==> config.mk <==
export PLATFORM = asap7
export DESIGN_NAME = dmem_host_port_flat
export DESIGN_NICKNAME = d
export VERILOG_FILES = /design/src/rtl/dmem_host_port_pkg.sv /design/src/rtl/dmem_host_port_if.sv /design/src/rtl/dmem_host_port.sv /design/src/flat_wrapper.sv
export SDC_FILE = /design/constraint.sdc
export NUM_CORES = 1
export LEC_CHECK = 0
export ABC_CLOCK_PERIOD_IN_PS = 167
export BUFFER_PORTS_ARGS = -buffer_cell BUFx2_ASAP7_75t_R
export CAP_MARGIN = 20
export CORE_ASPECT_RATIO = 1.75
export CORE_MARGIN = 1
export CORE_UTILIZATION = 41
export CORNER = BC
export CTS_CLUSTER_SIZE = 10
export DETAILED_ROUTE_END_ITERATION = 8
export PLACE_DENSITY = 0.74
export SETUP_SLACK_MARGIN = 40.0
export SYNTH_ARGS = -nofsm -noshare
export SYNTH_HDL_FRONTEND = slang
export SYNTH_SLANG_ARGS = --single-unit
==> constraint.sdc <==
# times in ps, capacitances in fF
create_clock -name Clock -period 167 [get_ports Clock]
set_input_delay 25.05 -clock Clock [delete_from_list [all_inputs] [get_ports Clock]]
set_output_delay 25.05 -clock Clock [all_outputs]
set_load 2 [all_outputs]
==> src/rtl/dmem_host_port_pkg.sv <==
// Shared widths, burst opcodes and FSM encoding for the data-memory host port.
package dmem_pkg;
  localparam int ADDR_W = 4;
  localparam int DATA_W = 8;
  localparam int DEPTH  = 2 ** ADDR_W;

  localparam logic OP_LOAD = 1'b0;
  localparam logic OP_DUMP = 1'b1;

  typedef enum logic [2:0] {
    ST_IDLE      = 3'd0,
    ST_LOAD      = 3'd1,
    ST_DUMP_RD   = 3'd2,
    ST_DUMP_WAIT = 3'd3,
    ST_DONE      = 3'd4
  } state_t;

  // A zero length field means a full-memory burst.
  function automatic logic [ADDR_W:0] burst_len(input logic [ADDR_W-1:0] len);
    return (len == '0) ? (ADDR_W+1)'(DEPTH) : {1'b0, len};
  endfunction
endpackage

==> src/rtl/dmem_host_port_if.sv <==
// Host-side command, LOAD-stream and DUMP-stream handshakes plus burst status.
interface dmem_host_port_if;
  import dmem_pkg::*;

  logic              CmdValid;
  logic              CmdReady;
  logic              CmdOp;
  logic [ADDR_W-1:0] CmdAddr;
  logic [ADDR_W-1:0] CmdLen;
  logic              InValid;
  logic              InReady;
  logic [DATA_W-1:0] InData;
  logic              OutValid;
  logic              OutReady;
  logic [DATA_W-1:0] OutData;
  logic              Done;
  logic              Busy;

  modport master (
    output CmdValid, CmdOp, CmdAddr, CmdLen, InValid, InData, OutReady,
    input  CmdReady, InReady, OutValid, OutData, Done, Busy
  );

  modport slave (
    input  CmdValid, CmdOp, CmdAddr, CmdLen, InValid, InData, OutReady,
    output CmdReady, InReady, OutValid, OutData, Done, Busy
  );
endinterface

==> src/rtl/dmem_host_port.sv <==
// Owns the 16x8 memory ports: CPU pass-through when idle, host LOAD/DUMP bursts otherwise.
// LOAD: 1 byte/cycle; DUMP: registered output, 1 byte per 2 cycles, held until OutReady.
module dmem_host_port
  import dmem_pkg::*;
(
  input  logic              Clock,
  input  logic              Resetn,
  dmem_host_port_if.slave   host,
  output logic              CpuWriteDropped,
  input  logic [ADDR_W-1:0] CpuReadSel,
  output logic [DATA_W-1:0] CpuDataOut,
  input  logic              CpuWriteEn,
  input  logic [ADDR_W-1:0] CpuWriteSel,
  input  logic [DATA_W-1:0] CpuDataIn,
  output logic [ADDR_W-1:0] MemReadSelect,
  input  logic [DATA_W-1:0] MemDataOut,
  output logic              MemWriteEn,
  output logic [ADDR_W-1:0] MemWriteSelect,
  output logic [DATA_W-1:0] MemDataIn
);

  state_t            state;
  logic [ADDR_W-1:0] ptr;
  logic [ADDR_W:0]   cnt;
  logic              out_vld;
  logic [DATA_W-1:0] out_dat;
  logic              done;
  logic              wr_dropped;
  logic              last_beat;

  assign last_beat = (cnt == (ADDR_W+1)'(1));

  always_ff @(posedge Clock or negedge Resetn) begin
    if (!Resetn) begin
      state      <= ST_IDLE;
      ptr        <= '0;
      cnt        <= '0;
      out_vld    <= 1'b0;
      out_dat    <= '0;
      done       <= 1'b0;
      wr_dropped <= 1'b0;
    end else begin
      done <= 1'b0;
      if (CpuWriteEn && state != ST_IDLE)
        wr_dropped <= 1'b1;
      case (state)
        ST_IDLE: begin
          if (host.CmdValid) begin
            ptr        <= host.CmdAddr;
            cnt        <= burst_len(host.CmdLen);
            wr_dropped <= 1'b0;
            state      <= (host.CmdOp == OP_LOAD) ? ST_LOAD : ST_DUMP_RD;
          end
        end
        ST_LOAD: begin
          if (host.InValid) begin
            ptr <= ptr + 1'b1;
            cnt <= cnt - 1'b1;
            if (last_beat) begin
              state <= ST_DONE;
              done  <= 1'b1;
            end
          end
        end
        ST_DUMP_RD: begin
          out_dat <= MemDataOut;
          out_vld <= 1'b1;
          state   <= ST_DUMP_WAIT;
        end
        ST_DUMP_WAIT: begin
          if (host.OutReady) begin
            out_vld <= 1'b0;
            ptr     <= ptr + 1'b1;
            cnt     <= cnt - 1'b1;
            if (last_beat) begin
              state <= ST_DONE;
              done  <= 1'b1;
            end else begin
              state <= ST_DUMP_RD;
            end
          end
        end
        ST_DONE:  state <= ST_IDLE;
        default:  state <= ST_IDLE;
      endcase
    end
  end

  // Memory port steering; the CPU only reaches the write port while idle.
  always_comb begin
    MemReadSelect  = CpuReadSel;
    MemWriteEn     = 1'b0;
    MemWriteSelect = CpuWriteSel;
    MemDataIn      = CpuDataIn;
    case (state)
      ST_IDLE: MemWriteEn = CpuWriteEn;
      ST_LOAD: begin
        MemWriteEn     = host.InValid;
        MemWriteSelect = ptr;
        MemDataIn      = host.InData;
      end
      ST_DUMP_RD, ST_DUMP_WAIT: MemReadSelect = ptr;
      default: ;
    endcase
  end

  assign host.CmdReady = (state == ST_IDLE);
  assign host.InReady  = (state == ST_LOAD);
  assign host.Busy     = (state != ST_IDLE);
  assign host.OutValid = out_vld;
  assign host.OutData  = out_dat;
  assign host.Done     = done;
  assign CpuWriteDropped = wr_dropped;
  assign CpuDataOut      = MemDataOut;

endmodule

==> src/flat_wrapper.sv <==
// flat-port wrapper written by rule: the top's interface ports become plain ports
module dmem_host_port_flat import dmem_pkg::*;
  (Clock, Resetn, CpuWriteDropped, CpuReadSel, CpuDataOut, CpuWriteEn, CpuWriteSel, CpuDataIn, MemReadSelect, MemDataOut, MemWriteEn, MemWriteSelect, MemDataIn, host_CmdValid, host_CmdOp, host_CmdAddr, host_CmdLen, host_InValid, host_InData, host_OutReady, host_CmdReady, host_InReady, host_OutValid, host_OutData, host_Done, host_Busy);
  dmem_host_port_if host_i ();
  input  logic Clock;
  input  logic Resetn;
  output logic CpuWriteDropped;
  input  logic [ADDR_W-1:0] CpuReadSel;
  output logic [DATA_W-1:0] CpuDataOut;
  input  logic CpuWriteEn;
  input  logic [ADDR_W-1:0] CpuWriteSel;
  input  logic [DATA_W-1:0] CpuDataIn;
  output logic [ADDR_W-1:0] MemReadSelect;
  input  logic [DATA_W-1:0] MemDataOut;
  output logic MemWriteEn;
  output logic [ADDR_W-1:0] MemWriteSelect;
  output logic [DATA_W-1:0] MemDataIn;
  input wire logic [$bits(host_i.CmdValid)-1:0] host_CmdValid;
  input wire logic [$bits(host_i.CmdOp)-1:0] host_CmdOp;
  input wire logic [$bits(host_i.CmdAddr)-1:0] host_CmdAddr;
  input wire logic [$bits(host_i.CmdLen)-1:0] host_CmdLen;
  input wire logic [$bits(host_i.InValid)-1:0] host_InValid;
  input wire logic [$bits(host_i.InData)-1:0] host_InData;
  input wire logic [$bits(host_i.OutReady)-1:0] host_OutReady;
  output wire logic [$bits(host_i.CmdReady)-1:0] host_CmdReady;
  output wire logic [$bits(host_i.InReady)-1:0] host_InReady;
  output wire logic [$bits(host_i.OutValid)-1:0] host_OutValid;
  output wire logic [$bits(host_i.OutData)-1:0] host_OutData;
  output wire logic [$bits(host_i.Done)-1:0] host_Done;
  output wire logic [$bits(host_i.Busy)-1:0] host_Busy;
  assign host_i.CmdValid = host_CmdValid;
  assign host_i.CmdOp = host_CmdOp;
  assign host_i.CmdAddr = host_CmdAddr;
  assign host_i.CmdLen = host_CmdLen;
  assign host_i.InValid = host_InValid;
  assign host_i.InData = host_InData;
  assign host_i.OutReady = host_OutReady;
  assign host_CmdReady = host_i.CmdReady;
  assign host_InReady = host_i.InReady;
  assign host_OutValid = host_i.OutValid;
  assign host_OutData = host_i.OutData;
  assign host_Done = host_i.Done;
  assign host_Busy = host_i.Busy;
  dmem_host_port u_core (.Clock(Clock), .Resetn(Resetn), .host(host_i), .CpuWriteDropped(CpuWriteDropped), .CpuReadSel(CpuReadSel), .CpuDataOut(CpuDataOut), .CpuWriteEn(CpuWriteEn), .CpuWriteSel(CpuWriteSel), .CpuDataIn(CpuDataIn), .MemReadSelect(MemReadSelect), .MemDataOut(MemDataOut), .MemWriteEn(MemWriteEn), .MemWriteSelect(MemWriteSelect), .MemDataIn(MemDataIn));
endmodule
# Yosys cells after proc, flatten, opt, wreduce, memory -nomap -nowiden
# Index checks and enable logic that the tools add are counted.
# op_classes
bitwise	0
n_reduce_logical	10
n_eq_ne	8
muxes	29
multipliers	0
n_lt_le_gt_ge	0
addsub	2
n_div	0
shift	0
# op_table
cell	n
$mux W4	5
$mux W5	4
$mux W3	5
$pmux W5 S3	1
$pmux W3 S4	1
$pmux W4 S3	1
$mux W8	1
$reduce_and A4 Y1	2
$mux W1	7
$eq A3 B2 Y1 const B	2
$ne A2 B2 Y1 const B	3
$pmux W1 S2	3
$reduce_bool A3 Y1	2
$eq A5 B1 Y1 const B	1
$sub A5 B1 Y5 const B	1
$add A4 B1 Y4 const B	1
$logic_not A4 Y1	1
$eq A3 B1 Y1 const B	1
$logic_not A3 Y1	1
$mux W2	1
$ne A2 B1 Y1 const B	1
$reduce_and A2 Y1	1
$reduce_bool A2 Y1	1
$reduce_or A2 Y1	1
$logic_and A1 B1 Y1	1
# totals
n_memories	0
out_inout_bits	39
latch_bits	0
register_bits	23
ramBits	0
elab_cells	56
inputBits	47
rom_bits	0

# Longest topological paths before layout
# depth
word_depth	5
ltp_mapped	6
depth_no_buf	4

# Least setup slack after synthesis
# Ideal clock, no wire load.
# synth_timing
path_type	reg2out
from	register u_core.state[0]
to	output MemDataIn[1]
arrival_ps	149.3
slack_ps	-7.3
path_buffers	2
path_stages_with_launch	7
t_required_ps	142.0
path_cell_list	DFFASRHQNx1 -> BUFx3 -> INVx2 -> AND2x2 -> BUFx2 -> AND3x1 -> AO21x1
# synth_between
elab_chain_len	2
# synth_lines
item	line_no	rtl
from (decl)	dmem_host_port.sv:22	state_t state;
from (signal assigned)	dmem_host_port.sv:52	state <= (host.CmdOp == OP_LOAD) ? ST_LOAD : ST_DUMP_RD;
$eq A3 B1 Y1	dmem_host_port.sv:95	case (state)
$mux W8	dmem_host_port.sv:95	
to (decl)	flat_wrapper.sv:17	output logic [DATA_W-1:0] MemDataIn;
# Every way passes these cells.

# Worst setup path in the final report
# layout_timing
from	register u_core.state[1]
to	output MemWriteSelect[3]
# layout_between
elab_chain_len	2
# layout_lines
item	line_no	rtl
$eq A3 B1 Y1	dmem_host_port.sv:95	
$mux W4	dmem_host_port.sv:95	
to (decl)	flat_wrapper.sv:16	output logic [ADDR_W-1:0] MemWriteSelect;
# Every way passes these cells.

==> results.cfg <==
[run_status]
status = finished, violations left
violations = setup timing

[floorplanning]
rows = 36
die_h_um = 12.0
die_area_um2 = 93.0
io_pins = 86
start_util = 0.428
die_w_um = 7.73
core_um2 = 55.1

[cells_and_area]
final_cells = 405
n_fill_cell = 320
diodes = 0
drive_above_1_share = 0.489
final_util = 0.676
fin_area_um2 = 37.3
num-nets-final = 381
layout-area-overhead-vs-synth_pct = 58.2

[worst_setup_path]
crit_slowest_cell = DFFASRHQNx1
cp-start-kind = register
critical-path-max-stage-delay_ps = 49
rr_endpoint = u_core.cnt[4]$_DFFE_PN0P_
crit_path_end_kind = output pin
crit_chain = BUFx6f, INVx6, OR3x1, BUFx6f, NOR2x1, AO21x1, BUFx2
crit_top_cell = BUFx6f
path_buf_inv = 4
path_class = register to output pin
crit_fanout = 17
critPathRequiredTime_ps = 142
reg2reg_depth = 7
path_delay_family = buffers and inverters
r2r_setup_slack_ps = -20
critical_path_arrival_ps = 186
r2r-start = u_core.state[2]$_DFFE_PN0P_

[route]
m2Wirelength_um = 191
dr.pass1.iters = 4
drc = 0
wl_per_cell_um = 1.70
vias = 2375
first_iter_violations = 47
m4WireLength_um = 57
antenna_left = 0
routed_via_density = 5.86
finalWirelength_um = 689
m3_length_um = 385

[synthesis]
synth_area_leaders = DFFASRHQNx1 (37%), AO21x1 (12%), AND3x1 (8.2%)
avgSynthCellArea_um2 = 0.122
ys_ff_latch = 23
yosysTopAreaCellShare = 0.370
seq_area_frac_synth = 0.370
yosysWarnings = 1
ys_types = 29
syn_area_um2 = 23.6
yosysMostFrequentCell = AO21x1
synth_ff_type = DFFASRHQNx1
synthTopCellsByCount = AO21x1 (31), INVx1 (25), DFFASRHQNx1 (23)
async_flop_share = 1.00
netlist.top_cell.by_area = DFFASRHQNx1
netlist_instances = 193

[job]
maxCapViolCount = 0

[grt]
grt_max_degree = 24
overflow = 0
grt_pass1_wl_um = 1090
grt_use_total = 0.0899
first_global_vias = 2353

[worst_hold_path]
hp-class = input pin to asynchronous set/reset pin

[placement]
place_inst = 375
dpl.hpwl_um = 531
post-place-ws_ps = -6.81
placedInstanceArea_um2 = 34.0
gp_congestion = 0.496
io_buffers = 85

[sta]
max_freq_mhz = 4750
setup_ws_ps = -43.7
slew_viol_final = 0
period_share = 1.26
worst_pin_slew_ps = 77.3
fin_crit_ps = 211
grt_setup_unrepaired = yes
tns_ps = -970
relSlewSlack = 0.758
fin_worst_skew_ps = 3.38
finalHoldViolCount = 0
setup_violations = 33

[clocking]
clkSinkCount = 23
path_clk_slew_ps = 30
cts_made_buffers = 3
cts-root-buf = BUFx2
cts_tree = done
clkLatencyLatePin_ps = 35
htree_num_levels = 1
clockBufferDepth = 2

[power]
leakagePower_uw = 0.0211
pwr_density_cell_nw_per_um2 = 47100
peakVddDrop_mv = 20.3
-- placed cells by master, fill, tap and decap left out, types with 4 or more instances in the layout --
master | netlist | layout
OR3x1 | 8 | 8
BUFx3 | 5 | 57
NAND2x2 | 0 | 4
OA21x2 | 4 | 4
TIEHIx1 | 1 | 23
OR4x1 | 4 | 4
AND4x1 | 6 | 6
BUFx2 | 15 | 72
AO21x1 | 31 | 31
NOR2x1 | 8 | 8
DFFASRHQNx1 | 23 | 23
AND2x4 | 1 | 4
AND3x1 | 22 | 21
NAND2x1 | 8 | 5
INVx1 | 25 | 21
AO32x1 | 6 | 6
BUFx6f | 2 | 9
-- layout make-up --
type,instances,area [um2],share of cell area
timing repair buffer,134,11.3,0.302
tie,23,1.01,0.0270
sequential,23,8.72,0.234
tap,72,2.10,0.0563
inverter,27,1.37,0.0368
clock buffer,4,0.292,0.00782
multi-input combinational,122,12.5,0.336
-- state kept, by name, indices dropped and copies added (netlist names) --
name                    cells
u_core.ptr                  4
u_core.CpuWriteDropped      1
u_core.host.OutValid        1
u_core.state                3
u_core.cnt                  5
u_core.host.OutData         8
u_core.host.Done            1
-- through the flow --
step                power (uW)  hold WS, ps
finish                    1760         6.32
global route              1820         6.05
CTS                       1730        0.325
detailed placement        1490         38.4
global placement          1490         37.9
floorplan                 1220         8.15
-- how the worst max path moves through the flow --
stage,start,to,cells after the start
2_1_floorplan,u_core.state[1]$_DFFE_PN0P_,MemDataIn[0],6
3_3_place_gp,u_core.state[2]$_DFFE_PN0P_,u_core.cnt[1]$_DFFE_PN0P_,5
3_5_place_dp,u_core.state[1]$_DFFE_PN0P_,MemWriteSelect[3],7
4_1_cts,u_core.state[1]$_DFFE_PN0P_,MemWriteSelect[3],7
5_1_grt,u_core.state[1]$_DFFE_PN0P_,MemWriteSelect[3],7
6_report,u_core.state[1]$_DFFE_PN0P_,MemWriteSelect[3],7
-- cells by family after synthesis --
kind of cell | after synthesis | synth area share
flops | 23 | 0.370
compound gates | 56 | 0.251
simple gates | 64 | 0.249
other cells | 1 | 0.00186
buf+inv | 49 | 0.129
-- power by group --
| group | internal [uW] | total, uW | switching, uW | leakage (uW) |
|---|---|---|---|---|
| Clock | 32.2 | 95.5 | 63.3 | 0.000174 |
| Sequential | 328 | 412 | 84.2 | 0.00264 |
| Combinational | 672 | 1250 | 577 | 0.0183 |
| Total | 1030 | 1760 | 724 | 0.0211 |
-- per-layer routing --
| metal | part of all wire | GRT usage | vias to the layer above |
|---|---|---|---|
| M4 | 0.083 | 0.0252 | 60 |
| M7 | 0 | 0 | - |
| M1 | - | - | 923 |
| M6 | 0 | 0 | 0 |
| M2 | 0.28 | 0.156 | 1226 |
| M5 | 0.078 | 0.0399 | 0 |
| M3 | 0.56 | 0.210 | 166 |
-- worst reg2reg max path, delay by kind of cell, from the launching register on --
kind	cells	stage delay, ps
buf+inv	4	65
compound gates	2	32
flops	1	58
simple gates	1	23
-- repair_timing --
item / 4_1_cts / 5_1_grt
pin swaps: 19 / 7
gates resized for setup: 33 / 2
hold endpoints to repair: 24 / 2
setup buffers: 13 / 6
gates cloned: 2 / 1
endpoints found under the setup margin: 53 / 54
hold buffers: 2 / 2
Power figures use the tool's default switching activity.
